Note: the PDK is modified. The flow below ran on ASAP7 with modified .lib files, in which the cells' delays, pin capacitances and power were randomly rescaled. The results are therefore not those of the original ASAP7. The other PDK files (.lef, .gds, wire RC) are unchanged.

$ cat config.mk
export PLATFORM = asap7
export DESIGN_NAME = rv_lsu
export DESIGN_NICKNAME = d
export VERILOG_FILES = /design/src/rtl/rv_pkg.sv /design/src/rtl/rv_lsu_align.sv /design/src/rtl/rv_lsu.sv
export VERILOG_INCLUDE_DIRS = /design/src /design/src/rtl
export SDC_FILE = /design/constraint.sdc
export NUM_CORES = 1
export LEC_CHECK = 0
export ABC_AREA = 1
export BUFFER_PORTS_ARGS = -buffer_cell BUFx2_ASAP7_75t_R
export CAP_MARGIN = 20
export CORE_MARGIN = 1.2
export CORE_UTILIZATION = 45
export CORNER = TC
export CTS_CLUSTER_SIZE = 12
export DETAILED_ROUTE_END_ITERATION = 8
export PLACE_DENSITY = 0.82
export SETUP_SLACK_MARGIN = 20.0
export SLEW_MARGIN = 25
export SYNTH_ARGS = -nofsm -noshare
export SYNTH_HDL_FRONTEND = slang
export SYNTH_SLANG_ARGS = --single-unit
export TC_NLDM_LIB_FILES = /design/modified/asap7sc7p5t_AO_RVT_TT_nldm_211120.lib /design/modified/asap7sc7p5t_INVBUF_RVT_TT_nldm_220122.lib /design/modified/asap7sc7p5t_OA_RVT_TT_nldm_211120.lib /design/modified/asap7sc7p5t_SIMPLE_RVT_TT_nldm_211120.lib /design/modified/asap7sc7p5t_SEQ_RVT_TT_nldm_220123.lib
$ cat constraint.sdc
# times in ps, capacitances in fF
create_clock -name clk -period 717 [get_ports clk]
set_input_delay 35.85 -clock clk [delete_from_list [all_inputs] [get_ports clk]]
set_output_delay 35.85 -clock clk [all_outputs]
set_load 5 [all_outputs]
$ cat src/rtl/dff_macros.svh
// Flop macros shared across the core: enable flop with async active-low clear,
// and enable flop with async active-low reset to an explicit value.
`ifndef DFF_MACROS_SVH
`define DFF_MACROS_SVH

`define DFF_EN(q, d, en, clk, rst_n) \
  always_ff @(posedge clk or negedge rst_n) begin \
    if (!rst_n) q <= '0; \
    else if (en) q <= d; \
  end

`define DFF_RST_N_EN(q, d, en, clk, rst_n, rv) \
  always_ff @(posedge clk or negedge rst_n) begin \
    if (!rst_n) q <= rv; \
    else if (en) q <= d; \
  end

`endif

$ cat src/rtl/rv_pkg.sv
// Shared pipeline types for the RV core: memory-op control bundle, writeback
// select, LSU FSM states and the alignment check used by the load/store unit.
package rv_pkg;

  typedef enum logic [1:0] {
    BYTE = 2'd0,
    HALF = 2'd1,
    WORD = 2'd2
  } t_mem_size;

  typedef enum logic [1:0] {
    SEL_WB_ALU  = 2'd0,
    SEL_WB_PC4  = 2'd1,
    SEL_WB_DMEM = 2'd2
  } t_sel_wb;

  typedef enum logic [1:0] {
    IDLE = 2'd0,
    REQ  = 2'd1,
    RSP  = 2'd2
  } t_lsu_state;

  typedef struct packed {
    logic      valid_Q103H;
    logic      mem_rd_Q103H;
    logic      mem_wr_Q103H;
    t_mem_size mem_size_Q103H;
    logic      mem_sign_ext_Q103H;
    t_sel_wb   sel_wb_Q103H;
  } t_mem_ctrl;

  // Halfwords need an even address, words a 4-byte aligned one.
  function automatic logic is_misaligned(input t_mem_size size, input logic [1:0] off);
    logic mis;
    mis = 1'b0;
    case (size)
      HALF:    mis = off[0];
      WORD:    mis = (off != 2'b00);
      default: mis = 1'b0;
    endcase
    return mis;
  endfunction

endpackage

$ cat src/rtl/rv_lsu_align.sv
// Byte-lane logic for the LSU: store byte enables and lane replication, plus
// load-lane extraction with optional sign extension.
module rv_lsu_align
  import rv_pkg::*;
(
  input  t_mem_size   size,
  input  logic [1:0]  off,
  input  logic        sign_ext,
  input  logic [31:0] st_data,
  input  logic [31:0] rdata,
  output logic [3:0]  be,
  output logic [31:0] wdata,
  output logic [31:0] ld_data
);

  logic [7:0]  byte_s;
  logic [15:0] half_s;

  // Lane selection for both directions, keyed by access size.
  always_comb begin
    be      = 4'b0000;
    wdata   = 32'h0000_0000;
    ld_data = 32'h0000_0000;
    byte_s  = rdata[{off, 3'b000} +: 8];
    half_s  = rdata[{off[1], 4'b0000} +: 16];
    case (size)
      BYTE: begin
        be      = 4'b0001 << off;
        wdata   = {4{st_data[7:0]}};
        ld_data = {{24{sign_ext & byte_s[7]}}, byte_s};
      end
      HALF: begin
        be      = 4'b0011 << off;
        wdata   = {2{st_data[15:0]}};
        ld_data = {{16{sign_ext & half_s[15]}}, half_s};
      end
      WORD: begin
        be      = 4'b1111;
        wdata   = st_data;
        ld_data = rdata;
      end
      default: begin
        be      = 4'b0000;
        wdata   = 32'h0000_0000;
        ld_data = 32'h0000_0000;
      end
    endcase
  end

endmodule

$ cat src/rtl/rv_lsu.sv
// Q103H load/store unit: issues data-memory requests, stalls while one is
// outstanding, and produces the Q103H forwarding and Q104H writeback values.
`include "dff_macros.svh"

module rv_lsu
  import rv_pkg::*;
#(
  parameter bit STORE_WAIT_RSP = 1'b0
) (
  input  logic        clk,
  input  logic        rst,
  input  t_mem_ctrl   ctrl,
  input  logic [31:0] alu_out_Q103H,
  input  logic [31:0] dmem_wr_data_Q103H,
  input  logic [31:0] pc_plus4_Q103H,
  output logic        dmem_req,
  output logic        dmem_we,
  output logic [31:0] dmem_addr,
  output logic [3:0]  dmem_be,
  output logic [31:0] dmem_wdata,
  input  logic        dmem_gnt,
  input  logic        dmem_rvalid,
  input  logic [31:0] dmem_rdata,
  output logic [31:0] wb_data_Q103H,
  output logic [31:0] wb_data_Q104H,
  output logic        lsu_stall_Q103H,
  output logic        misalign_Q103H
);

  t_lsu_state  state_q, state_d;
  logic [31:0] addr_q, addr_d;
  logic        we_q, we_d;
  logic [3:0]  be_q, be_d;
  logic [31:0] wdata_q, wdata_d;
  logic [31:0] wb_q104_q, wb_q104_d;

  logic        mem_op_s, aligned_op_s, latch_en_s, complete_s;
  logic [3:0]  be_s;
  logic [31:0] wdata_s, ld_data_s;

  rv_lsu_align u_align (
    .size     (ctrl.mem_size_Q103H),
    .off      (alu_out_Q103H[1:0]),
    .sign_ext (ctrl.mem_sign_ext_Q103H),
    .st_data  (dmem_wr_data_Q103H),
    .rdata    (dmem_rdata),
    .be       (be_s),
    .wdata    (wdata_s),
    .ld_data  (ld_data_s)
  );

  assign mem_op_s       = ctrl.valid_Q103H & (ctrl.mem_rd_Q103H | ctrl.mem_wr_Q103H);
  assign misalign_Q103H = mem_op_s & is_misaligned(ctrl.mem_size_Q103H, alu_out_Q103H[1:0]);
  assign aligned_op_s   = mem_op_s & ~misalign_Q103H;
  assign latch_en_s     = (state_q == IDLE) & aligned_op_s & ~dmem_gnt;
  assign addr_d         = {alu_out_Q103H[31:2], 2'b00};
  assign we_d           = ctrl.mem_wr_Q103H;
  assign be_d           = be_s;
  assign wdata_d        = wdata_s;

  // State register and request latches for an ungranted first request.
  `DFF_RST_N_EN(state_q, state_d, 1'b1, clk, rst, IDLE)
  `DFF_RST_N_EN(addr_q, addr_d, latch_en_s, clk, rst, 32'h0000_0000)
  `DFF_RST_N_EN(we_q, we_d, latch_en_s, clk, rst, 1'b0)
  `DFF_RST_N_EN(be_q, be_d, latch_en_s, clk, rst, 4'b0000)
  `DFF_RST_N_EN(wdata_q, wdata_d, latch_en_s, clk, rst, 32'h0000_0000)

  // Next-state: a granted store without response wait finishes immediately.
  always_comb begin
    state_d = state_q;
    case (state_q)
      IDLE: begin
        if (!aligned_op_s)                                 state_d = IDLE;
        else if (!dmem_gnt)                                state_d = REQ;
        else if (ctrl.mem_wr_Q103H && !STORE_WAIT_RSP)     state_d = IDLE;
        else                                               state_d = RSP;
      end
      REQ: begin
        if (!dmem_gnt)                                     state_d = REQ;
        else if (we_q && !STORE_WAIT_RSP)                  state_d = IDLE;
        else                                               state_d = RSP;
      end
      RSP: begin
        if (dmem_rvalid) state_d = IDLE;
        else             state_d = RSP;
      end
      default: state_d = IDLE;
    endcase
  end

  // Request outputs and completion; IDLE drives the live Q103H fields.
  always_comb begin
    dmem_req   = 1'b0;
    dmem_we    = we_q;
    dmem_addr  = addr_q;
    dmem_be    = be_q;
    dmem_wdata = wdata_q;
    complete_s = 1'b0;
    case (state_q)
      IDLE: begin
        dmem_req   = aligned_op_s & rst;
        dmem_we    = ctrl.mem_wr_Q103H;
        dmem_addr  = addr_d;
        dmem_be    = be_s;
        dmem_wdata = wdata_s;
        complete_s = aligned_op_s & dmem_gnt & ctrl.mem_wr_Q103H & !STORE_WAIT_RSP;
      end
      REQ: begin
        dmem_req   = rst;
        complete_s = dmem_gnt & we_q & !STORE_WAIT_RSP;
      end
      RSP: begin
        dmem_req   = 1'b0;
        complete_s = dmem_rvalid;
      end
      default: begin
        dmem_req   = 1'b0;
        complete_s = 1'b0;
      end
    endcase
  end

  assign lsu_stall_Q103H = aligned_op_s & ~complete_s;

  // Forwarding value never carries load data; the stall covers load-use.
  always_comb begin
    if (ctrl.sel_wb_Q103H == SEL_WB_PC4) wb_data_Q103H = pc_plus4_Q103H;
    else                                 wb_data_Q103H = alu_out_Q103H;
  end

  always_comb begin
    if (misalign_Q103H)                                      wb_q104_d = 32'h0000_0000;
    else if (mem_op_s && ctrl.sel_wb_Q103H == SEL_WB_DMEM)   wb_q104_d = ld_data_s;
    else                                                     wb_q104_d = wb_data_Q103H;
  end

  // Q104H writeback register advances whenever the stage is not stalled.
  `DFF_EN(wb_q104_q, wb_q104_d, !lsu_stall_Q103H, clk, rst)

  assign wb_data_Q104H = wb_q104_q;

endmodule

$ cat asap7_excerpts/config.mk
# Some lines of asap7/config.mk
# A value set with ?= is a default, which the design's own settings replace.
export DONT_USE_CELLS          = *x1p*_ASAP7* *xp*_ASAP7*
export DONT_USE_CELLS          += SDF* ICG*
export MIN_ROUTING_LAYER       ?= M2
export MIN_CLK_ROUTING_LAYER   ?= M4
export MAX_ROUTING_LAYER       ?= M7
$ cat asap7_excerpts/tech.lef
# Some lines of asap7/lef/asap7_tech_1x_201209.lef
LAYER M2
  TYPE ROUTING ;
  DIRECTION HORIZONTAL ;
  WIDTH 0.018 ;
  PITCH 0.045 0.036 ;
END M2
LAYER M3
  TYPE ROUTING ;
  DIRECTION VERTICAL ;
  PITCH 0.036 ;
  WIDTH 0.018 ;
END M3
LAYER M4
  TYPE ROUTING ;
  DIRECTION HORIZONTAL ;
  PITCH 0.048 ;
  WIDTH 0.024 ;
END M4
LAYER M5
  TYPE ROUTING ;
  DIRECTION VERTICAL ;
  PITCH 0.048 ;
  WIDTH 0.024 ;
END M5
LAYER M6
  TYPE ROUTING ;
  DIRECTION HORIZONTAL ;
  PITCH 0.064 ;
  WIDTH 0.032 ;
END M6
LAYER M7
  TYPE ROUTING ;
  DIRECTION VERTICAL ;
  PITCH 0.064 ;
  WIDTH 0.032 ;
  TYPE ROUTING ;
  DIRECTION VERTICAL ;
END M7
# Some lines of asap7/lef/asap7sc7p5t_28_R_1x_220121a.lef
SITE asap7sc7p5t
  CLASS CORE ;
  SIZE 0.054 BY 0.270 ;
END asap7sc7p5t
$ cat asap7_excerpts/setRC.tcl
# Some lines of asap7/setRC.tcl
# kohm/um and fF/um, for estimates until the routed wires are extracted.
set_layer_rc -layer M2 -resistance 4.62311E-02 -capacitance 1.84542E-01
set_layer_rc -layer M3 -resistance 3.63251E-02 -capacitance 1.53955E-01
set_layer_rc -layer M4 -resistance 2.03083E-02 -capacitance 1.89434E-01
set_layer_rc -layer M5 -resistance 1.93005E-02 -capacitance 1.71593E-01
set_layer_rc -layer M6 -resistance 1.18619E-02 -capacitance 1.76146E-01
set_layer_rc -layer M7 -resistance 1.25311E-02 -capacitance 1.47030E-01
set_wire_rc -signal -resistance 3.23151E-02 -capacitance 1.73323E-01
set_wire_rc -clock -resistance 5.13971E-02 -capacitance 1.44549E-01
$ cat asap7_excerpts/modified/cells.lib
/* modified .lib: these are not the original PDK's values */
/* An excerpt, not the whole library; the values are the modified ones that the flow read. It holds,
   for a selection of cell families, the type with the most total area after synthesis. Some cells
   of the worst setup path after layout are included. Delay tables are given for some arcs of that
   path, cut to the rows and columns near its slews and loads. The other tables are samples, cut to
   their first index points. All files have the units and conditions of the first. Everything else
   is left out. */
/* /design/modified/asap7sc7p5t_AO_RVT_TT_nldm_211120.lib (modified) */
library (asap7sc7p5t_AO_RVT_TT_nldm_211120) {
  delay_model : table_lookup;
  capacitive_load_unit (1,ff);
  leakage_power_unit : "1pW";
  time_unit : "1ps";
  voltage_unit : "1V";
  nom_voltage : 0.7;
  lu_table_template (delay_template_7x7_x1) {
    variable_1 : input_net_transition;
    variable_2 : total_output_net_capacitance;
  }
  cell (AO21x1_ASAP7_75t_R) {
    area : 0.08748;
    leakage_power () {
      value : 116.48;
    }
    pin (Y) {
      direction : output;
      function : "(A1 * A2) + (B)";
      timing () {
        related_pin : "A2";
        timing_sense : positive_unate;
        timing_type : combinational;
        cell_fall (delay_template_7x7_x1) {
          index_1 ("40, 80");
          index_2 ("0.72, 1.44");
          values ( \
            "37.3245, 41.4707", \
            "46.3777, 50.6634" \
          );
        }
      }
    }
    pin (A1) {
      direction : input;
      capacitance : 0.544905;
    }
    pin (A2) {
      direction : input;
      capacitance : 0.55862;
    }
    pin (B) {
      direction : input;
      capacitance : 0.559322;
    }
  }
}
/* /design/modified/asap7sc7p5t_INVBUF_RVT_TT_nldm_220122.lib (modified) */
library (asap7sc7p5t_INVBUF_RVT_TT_nldm_211120) {
  lu_table_template (delay_template_7x7_x1) {
    variable_1 : input_net_transition;
    variable_2 : total_output_net_capacitance;
  }
  cell (BUFx2_ASAP7_75t_R) {
    area : 0.0729;
    leakage_power () {
      value : 111.869;
    }
    pin (Y) {
      direction : output;
      function : "A";
      timing () {
        related_pin : "A";
        timing_sense : positive_unate;
        timing_type : combinational;
        cell_fall (delay_template_7x7_x1) {
          index_1 ("10, 20");
          index_2 ("2.88, 5.76, 11.52");
          values ( \
            "25.3149, 31.052, 41.6018", \
            "29.2328, 34.8969, 45.5579" \
          );
        }
      }
    }
    pin (A) {
      direction : input;
      capacitance : 0.528936;
    }
  }
  cell (INVx1_ASAP7_75t_R) {
    area : 0.04374;
    leakage_power () {
      value : 45.5313;
    }
    pin (Y) {
      direction : output;
      function : "!A";
    }
    pin (A) {
      direction : input;
      capacitance : 0.533138;
    }
  }
  cell (INVx4_ASAP7_75t_R) {
    area : 0.08748;
    pin (Y) {
      direction : output;
      function : "!A";
      timing () {
        related_pin : "A";
        timing_sense : negative_unate;
        timing_type : combinational;
        cell_fall (delay_template_7x7_x1) {
          index_1 ("160, 320");
          index_2 ("2.88, 5.76");
          values ( \
            "30.4889, 43.2674", \
            "38.4387, 56.0411" \
          );
        }
      }
    }
    pin (A) {
      direction : input;
      capacitance : 2.00935;
    }
  }
}
/* /design/modified/asap7sc7p5t_OA_RVT_TT_nldm_211120.lib (modified) */
library (asap7sc7p5t_OA_RVT_TT_nldm_211120) {
  lu_table_template (delay_template_7x7_x1) {
    variable_1 : input_net_transition;
    variable_2 : total_output_net_capacitance;
  }
  power_lut_template (power_template_7x7_x1) {
    variable_1 : input_transition_time;
    variable_2 : total_output_net_capacitance;
  }
  cell (OA21x2_ASAP7_75t_R) {
    area : 0.10206;
    leakage_power () {
      value : 99.5803;
    }
    pin (Y) {
      direction : output;
      function : "(A1 * B) + (A2 * B)";
      timing () {
        related_pin : "A1";
        timing_sense : positive_unate;
        timing_type : combinational;
        cell_rise (delay_template_7x7_x1) {
          index_1 ("5, 10, 20");
          index_2 ("1.44, 2.88, 5.76");
          values ( \
            "17.6693, 20.7587, 26.1207", \
            "18.9433, 22.0306, 27.386", \
            "21.7164, 24.7567, 30.1216" \
          );
        }
      }
      internal_power () {
        related_pin : "B";
        when : "(!A1 * A2)";
        rise_power (power_template_7x7_x1) {
          index_1 ("5, 10");
          index_2 ("1.44, 2.88");
          values ( \
            "0.159618, 0.167331", \
            "0.156215, 0.163696" \
          );
        }
      }
    }
    pin (A1) {
      direction : input;
      capacitance : 0.477028;
    }
    pin (A2) {
      direction : input;
      capacitance : 0.503006;
    }
    pin (B) {
      direction : input;
      capacitance : 0.492482;
    }
  }
}
/* /design/modified/asap7sc7p5t_SIMPLE_RVT_TT_nldm_211120.lib (modified) */
library (asap7sc7p5t_SIMPLE_RVT_TT_nldm_211120) {
  lu_table_template (delay_template_7x7_x1) {
    variable_1 : input_net_transition;
    variable_2 : total_output_net_capacitance;
  }
  power_lut_template (power_template_7x7_x1) {
    variable_1 : input_transition_time;
    variable_2 : total_output_net_capacitance;
  }
  cell (AND2x2_ASAP7_75t_R) {
    area : 0.08748;
    leakage_power () {
      value : 70.3994;
    }
    pin (Y) {
      direction : output;
      function : "(A * B)";
      timing () {
        related_pin : "A";
        timing_sense : positive_unate;
        timing_type : combinational;
        cell_rise (delay_template_7x7_x1) {
          index_1 ("5, 10, 20");
          index_2 ("1.44, 2.88, 5.76");
          values ( \
            "23.1535, 27.423, 34.8408", \
            "24.5967, 28.8534, 36.2997", \
            "27.3474, 31.5967, 39.0241" \
          );
        }
      }
    }
    pin (A) {
      direction : input;
      capacitance : 0.473659;
    }
    pin (B) {
      direction : input;
      capacitance : 0.515796;
    }
  }
  cell (NAND2x1_ASAP7_75t_R) {
    area : 0.08748;
    leakage_power () {
      value : 71.1637;
    }
    pin (Y) {
      direction : output;
      function : "(!A) + (!B)";
      timing () {
        related_pin : "A";
        timing_sense : negative_unate;
        timing_type : combinational;
        cell_rise (delay_template_7x7_x1) {
          index_1 ("40, 80, 160");
          index_2 ("11.52, 23.04");
          values ( \
            "75.5781, 127.617", \
            "93.0547, 144.438", \
            "126.338, 179.222" \
          );
        }
      }
    }
    pin (A) {
      direction : input;
      capacitance : 0.891165;
    }
    pin (B) {
      direction : input;
      capacitance : 0.891298;
    }
  }
  cell (NOR2x1_ASAP7_75t_R) {
    area : 0.08748;
    leakage_power () {
      value : 48.4171;
    }
    pin (Y) {
      direction : output;
      function : "(!A * !B)";
      timing () {
        related_pin : "A";
        timing_sense : negative_unate;
        timing_type : combinational;
        cell_rise (delay_template_7x7_x1) {
          index_1 ("5, 10, 20");
          index_2 ("0.72, 1.44, 2.88");
          values ( \
            "7.78677, 10.1407, 14.778", \
            "9.04829, 11.4208, 16.0822", \
            "11.0512, 13.6912, 18.3776" \
          );
        }
      }
      internal_power () {
        related_pin : "B";
        rise_power (power_template_7x7_x1) {
          index_1 ("5, 10, 20");
          index_2 ("0.72, 1.44");
          values ( \
            "0.164218, 0.167437", \
            "0.159012, 0.163964", \
            "0.155437, 0.158076" \
          );
        }
      }
    }
    pin (A) {
      direction : input;
      capacitance : 0.720979;
    }
    pin (B) {
      direction : input;
      capacitance : 0.73237;
    }
  }
  cell (OR3x1_ASAP7_75t_R) {
    area : 0.08748;
    leakage_power () {
      value : 81.0049;
    }
    pin (Y) {
      direction : output;
      function : "(A) + (B) + (C)";
      timing () {
        related_pin : "A";
        timing_sense : positive_unate;
        timing_type : combinational;
        cell_rise (delay_template_7x7_x1) {
          index_1 ("5, 10, 20");
          index_2 ("0.72, 1.44, 2.88");
          values ( \
            "13.1717, 16.2013, 21.9589", \
            "14.8306, 17.8546, 23.6212", \
            "17.6768, 20.7081, 26.4811" \
          );
        }
      }
    }
    pin (A) {
      direction : input;
      capacitance : 0.502783;
    }
    pin (B) {
      direction : input;
      capacitance : 0.470103;
    }
    pin (C) {
      direction : input;
      capacitance : 0.470346;
    }
  }
  cell (TIEHIx1_ASAP7_75t_R) {
    area : 0.04374;
    leakage_power () {
      value : 0.727771;
    }
    pin (H) {
      direction : output;
      function : "1";
    }
  }
}
/* /design/modified/asap7sc7p5t_SEQ_RVT_TT_nldm_220123.lib (modified) */
library (asap7sc7p5t_SEQ_RVT_TT_nldm_220123) {
  lu_table_template (delay_template_7x7) {
    variable_1 : input_net_transition;
    variable_2 : total_output_net_capacitance;
  }
  power_lut_template (passive_power_template_7x1) {
    variable_1 : input_transition_time;
  }
  cell (DFFASRHQNx1_ASAP7_75t_R) {
    area : 0.37908;
    leakage_power () {
      value : 158.705;
    }
    pin (QN) {
      direction : output;
      function : "IQN";
      timing () {
        related_pin : "CLK";
        timing_sense : non_unate;
        timing_type : rising_edge;
        cell_fall (delay_template_7x7) {
          index_1 ("20, 40");
          index_2 ("2.88, 5.76");
          values ( \
            "65.0756, 77.1639", \
            "70.1765, 82.2685" \
          );
        }
      }
    }
    pin (CLK) {
      direction : input;
      capacitance : 0.388835;
      internal_power () {
        when : "(!D * !RESETN * !SETN * !QN)";
        rise_power (passive_power_template_7x1) {
          index_1 ("5, 10");
          values ( \
            "0.173559, 0.17167" \
          );
        }
      }
    }
    pin (D) {
      direction : input;
      capacitance : 0.47181;
    }
    pin (RESETN) {
      direction : input;
      capacitance : 0.621424;
    }
    pin (SETN) {
      direction : input;
      capacitance : 0.906738;
    }
    ff (IQN,IQNN) {
      clear : "!SETN";
      clocked_on : "CLK";
      next_state : "!D";
      preset : "!RESETN";
    }
  }
}
(results with the modified .lib)
# Yosys cells after proc, flatten, opt, wreduce, memory -nomap -nowiden
# Cells that the tools add are included.
# word_totals
ff_bits	101
input_bits	140
out_inout_bits	136
elab_cells	56
# classes
eq_ne	6
shifts	4
n_mux	20
bitwise	16
n_reduce_logical	4
# op_table
cell	count
one-hot mux 32 bit (3 select lines)	2
two-way mux 32 bit	5
variable part select 32 x 6 -> 16 bit	1
variable part select 32 x 6 -> 8 bit	1
bitwise AND 1 bit	12
two-way mux 2 bit	6
one-hot mux 4 bit (3 select lines)	1
== test 2 x 1 -> 1 bit, second input constant	3
== test 2 bit, second input constant	3
one-hot mux 2 bit (3 select lines)	1
logical NOT 2 bit	2
two-way mux 4 bit	1
one-hot mux 1 bit (2 select lines)	2
left shift 1 x 2 -> 4 bit, first input constant	1
left shift 2 x 2 -> 4 bit, first input constant	1
NOT 1 bit	3
one-hot mux 1 bit (3 select lines)	1
nonzero test 2 bit	1
logical AND 1 bit	1
two-way mux 1 bit	1
bitwise OR 1 bit	1

# Longest topological paths before layout
# logic_depth
word_depth	10
mapped_depth	10
depth_no_buf	9

# By module
# Synthesis repeated with hierarchy kept, for this count alone.
# unflattened
cells_unflattened	1263
hier_area_um2	151.428
# modules_own_cells
module	n_inst	cells_per_inst	area_per_inst_um2
rv_lsu	1	935	120.795
rv_lsu_align	1	328	30.633

# Least setup slack after synthesis
# OpenSTA, ideal clock, no wires.
# synth_timing
path_kind	flip-flop to output port
from	reg state_q[1]
to	out dmem_addr[10]
arrival_time_ps	267.9
slack_ps	413.3
stages_incl_launch_ff	6
cell_sequence	DFFASRHQNx1 NAND2x1 INVx1 BUFx2 BUFx2 AO21x1
# synth_via
elab_chain_len	2
# synth_lines
element	line_no	rtl
start: declaration	rv_lsu.sv:30	t_lsu_state state_q, state_d;
logical NOT 2 bit	rv_lsu.sv:99	case (state_q)
two-way mux 32 bit	rv_lsu.sv:99	
end: declaration	rv_lsu.sv:18	output logic [31:0] dmem_addr,
# Every way passes these cells.

# Final worst setup path
# layout_timing
from	reg state_q[1]
to	out dmem_be[2]
# layout_via
elab_chain_len	2
# layout_lines
element	line_no	rtl
logical NOT 2 bit	rv_lsu.sv:99	
two-way mux 4 bit	rv_lsu.sv:99	
end: declaration	rv_lsu.sv:19	output logic [3:0] dmem_be,
# Every way passes these cells.

# Cells and area after synthesis, for the excerpt's cell types
# synth_cells_by_type
cell	count	total_area_um2
DFFASRHQNx1	101	38.287
NOR2x1	200	17.496
OA21x2	142	14.493
NAND2x1	85	7.436
BUFx2	90	6.561
AO21x1	68	5.949
INVx1	104	4.549
OR3x1	24	2.100
AND2x2	9	0.787
TIEHIx1	1	0.044
other types (18)	226	29.277
total	1050	126.977

# Cell delays on the worst setup path of the routed design
# Extracted parasitics: loads include the wires, and delays are computed at the effective capacitance, not at the whole load.
# layout_path_start
path_kind	flip-flop to output port
launch_clock_arrival_ps	72.0
# layout_path_arcs
cell	pins	edge_in_out	input_wire_delay_ps	input_transition_ps	fanout	load_cap_fF	arc_delay_ps	t_out_ps
DFFASRHQNx1	CLK -> QN	rise -> fall	0.0	30.7	6	3.73	71.2	143.2
NAND2x1	A -> Y	fall -> rise	0.4	40.6	20	18.44	104.9	248.5
INVx4	A -> Y	rise -> fall	3.6	203.7	3	3.10	33.7	285.7
BUFx3	A -> Y	fall -> fall	0.3	48.0	5	6.33	39.9	325.9
BUFx16f	A -> Y	fall -> fall	0.2	22.3	35	29.78	30.1	356.2
BUFx16f	A -> Y	fall -> fall	9.6	39.6	36	28.11	37.2	403.1
AO21x1	A2 -> Y	fall -> fall	10.4	40.6	1	0.91	38.5	452.0
BUFx2	A -> Y	fall -> fall	0.1	15.6	1	5.25	31.8	483.9
# layout_path_end
arrival_time_ps	484.5
t_required_ps	681.2
slack_ps	196.6

(results with the modified .lib)
==> metrics <==
ratio of cells with drive above 1 in the final layout=37.7%; unique cell type count in the Yosys netlist=28; number of design rule violations left after detail routing=0; Post CTS Setup Buffer Count=0; CP required=681 ps; Placer Congestion=0.599; buffer depth of the longest clock path=2; transition at the pin with the smallest max-transition slack=216 ps; Cell Pwr Density=3580 nW/um2; largest net degree at the start of global routing=87; kind of end point of the critical path=output port; critical path's top delay family=buffers and inverters; maximum fanout count along the critical path=36; sequential element share of the synthesized area=30.2%; cell at the root of the clock tree=BUFx4_ASAP7_75t_R; reported leakage power=0.0740 uW; critical path cell sequence=NAND2x1 -> INVx4 -> BUFx3 -> BUFx16f -> BUFx16f -> AO21x1 -> BUFx2; vias per std cell=6.98; number of gates resized after CTS=0; result of the run=finished clean; Die Y=19.2 um; number of buffer cells added on primary ports=273; Detail Route M3 WL=1600 um; final net count=1551; type of the setup path with the least slack=reg -> out; die boundary width=19.2 um; cell row count=61; Max-Slew Margin vs Limit=32.5%; largest clock skew in the final design=3.63 ps; first-pass GRT wire length=5210 um; Max stage delay cell, worst path=NAND2x1_ASAP7_75t_R; unrepaired setup endpoints after global routing=no; number of CTS-inserted buffers=9; effective utilization at floorplan=46.1%; #FFs+latches synth=101; M2 layer wirelength in the final routing=1170 um; max-cap violation count=0; Reg clk slew, reported paths=32 ps; clock latency at the later pin of the worst-skew pair=72 ps; clock tree from TritonCTS=done; Bufs and invs on worst path=5; Detail Placement HPWL=2630 um; library cell appearing most often on the critical path=BUFx16f_ASAP7_75t_R; Total Die Area=369 um2; Peak VDD IR=1.10 mV; share of the core filled with cells in the final layout=56.7%; final slew viol count=0; setup tns final=0 ps; overall power after layout=560 uW; post-synthesis instance total=1050; post-layout minimum cycle time=520 ps; Ports=276; Synth-to-Final Area Change=23.1%; post-layout worst setup margin=197 ps; M4 layer wire length in the routed design=510 um; starting DRC count in detailed routing=347; Pre-Repair DR Iteration Count=4; setup-violating endpoint count in the final report=0; antenna diode count=0; overflow left after global routing=0; placeable core region=276 um2; HP Class=in -> reg; Final Hold Viols=0; area of the mapped netlist=127 um2; Worst path max stage delay=105 ps; Avg Inst Size Synth=0.121 um2; antenna violation net count after detailed routing=0; element type at the critical path start=flip-flop; WL/cell=2.26 um; Total GRT Usage=11.1%; clock sink count=101; pre-CTS setup slack=269 ps; total number of vias=10723; Tcrit/Tclk final=72.6%; warnings from Yosys=1; number of global-route vias before repair=9965; CTS HTree Levels=3; data arrival at the endpoint of the critical path=485 ps; wirelength, routed=3470 um; top achievable clock speed=1920 MHz
==> cells in the mapped netlist, drive strengths merged <==
cell type / number / area (um2)
OA21: 142 / 14.5
NOR3: 70 / 11.4
AO21: 68 / 5.95
AND4: 1 / 0.102
AND2: 9 / 0.787
NOR2: 202 / 17.8
INV: 110 / 4.93
NAND2: 86 / 7.58
BUF: 104 / 8.05
OA211: 2 / 0.233
DFFASRHQN: 101 / 38.3
AND3: 2 / 0.175
OR2: 2 / 0.175
OAI22: 5 / 0.729
TIEHI: 1 / 0.0437
OAI21: 111 / 12.9
OR3: 24 / 2.10
NAND3: 1 / 0.160
TIELO: 1 / 0.0437
AO22: 8 / 1.05
==> tightest hold or removal path: cells and delay by family <==
kind | cells | cell delay (ps)
buffers and inverters | 2 | 32
AOI/OAI and AO/OA | 3 | 25
==> state kept, by name, summed over array words and instances (netlist names) <==
name,flops
wb_data_Q104H,32
wdata_q,32
addr_q,30
be_q,4
state_q,2
we_q,1
==> timing repair <==
item                                   4_1_cts  5_1_grt
endpoints found under the hold margin       65        9
setup endpoints to repair                    0        0
hold buffers                                54        9
==> cell usage in the layout (no fill, tap or decap), drive strengths merged, types with 5 or more instances in the layout <==
cell type and n:
NOR2 202, OR3 24, DFFASRHQN 101, AND2 9, OAI22 5, INV 114, AO21 68, BUF 363
OAI21 111, NAND2 86, NOR3 70, AO22 8, TIEHI 101, OA21 142
==> final timing paths <==
kind	endpoint	from	cells past startpoint	slack [ps]
worst max register to register	wb_data_Q104H[12]	state_q[1]	8	276
min in group asynchronous	addr_q[9]	rst	3	10
worst min register to register	wdata_q[27]	wdata_q[27]	2	59
max in group asynchronous	wdata_q[6]	rst	4	630
worst min-delay path	wb_data_Q104H[6]	dmem_rdata[6]	5	3
worst max-delay path	dmem_be[2]	state_q[1]	7	197
==> logic make-up after synthesis <==
group | synth area share, %
simple gates | 31.7
other cells | 0.0689
buf+inv | 10.2
compound gates | 27.9
flops | 30.2
==> where the power goes <==
group | total (uW) | leakage [uW] | switching (uW) | internal [uW]
logic | 326 | 0.0622 | 210 | 115
clock network | 73.7 | 0.00156 | 55.8 | 17.9
registers | 160 | 0.0102 | 23.9 | 137
total | 560 | 0.0740 | 290 | 270
==> layer usage <==
metal	global-route usage (%)	share of wire [%]	up-vias
M7	0	0	-
M6	0	0	0
M5	3.78	5.3	0
M4	4.30	15	160
M3	21.3	46	864
M2	25.4	34	5695
M1	-	-	4004
==> layout make-up <==
cell class / instances / area (um2)
Tie cell: 103 / 4.51
Sequential cell: 101 / 38.3
Fill cell: 1479 / 119
Multi-Input combinational cell: 733 / 75.6
Timing Repair Buffer: 353 / 27.6
Clock buffer: 10 / 1.06
Clock inverter: 5 / 0.685
Inverter: 110 / 4.97
Tap cell: 122 / 3.56
==> through the flow <==
step	hold WS, ps	area (um2)	std cells
after floorplan	16.8	131	1151
after global placement	48.5	148	1451
after detailed placement	48.2	148	1453
after CTS	0.0732	154	1522
after global routing	0.0835	156	1537
final	2.70	156	1537
(Power assumes the default switching activity.)
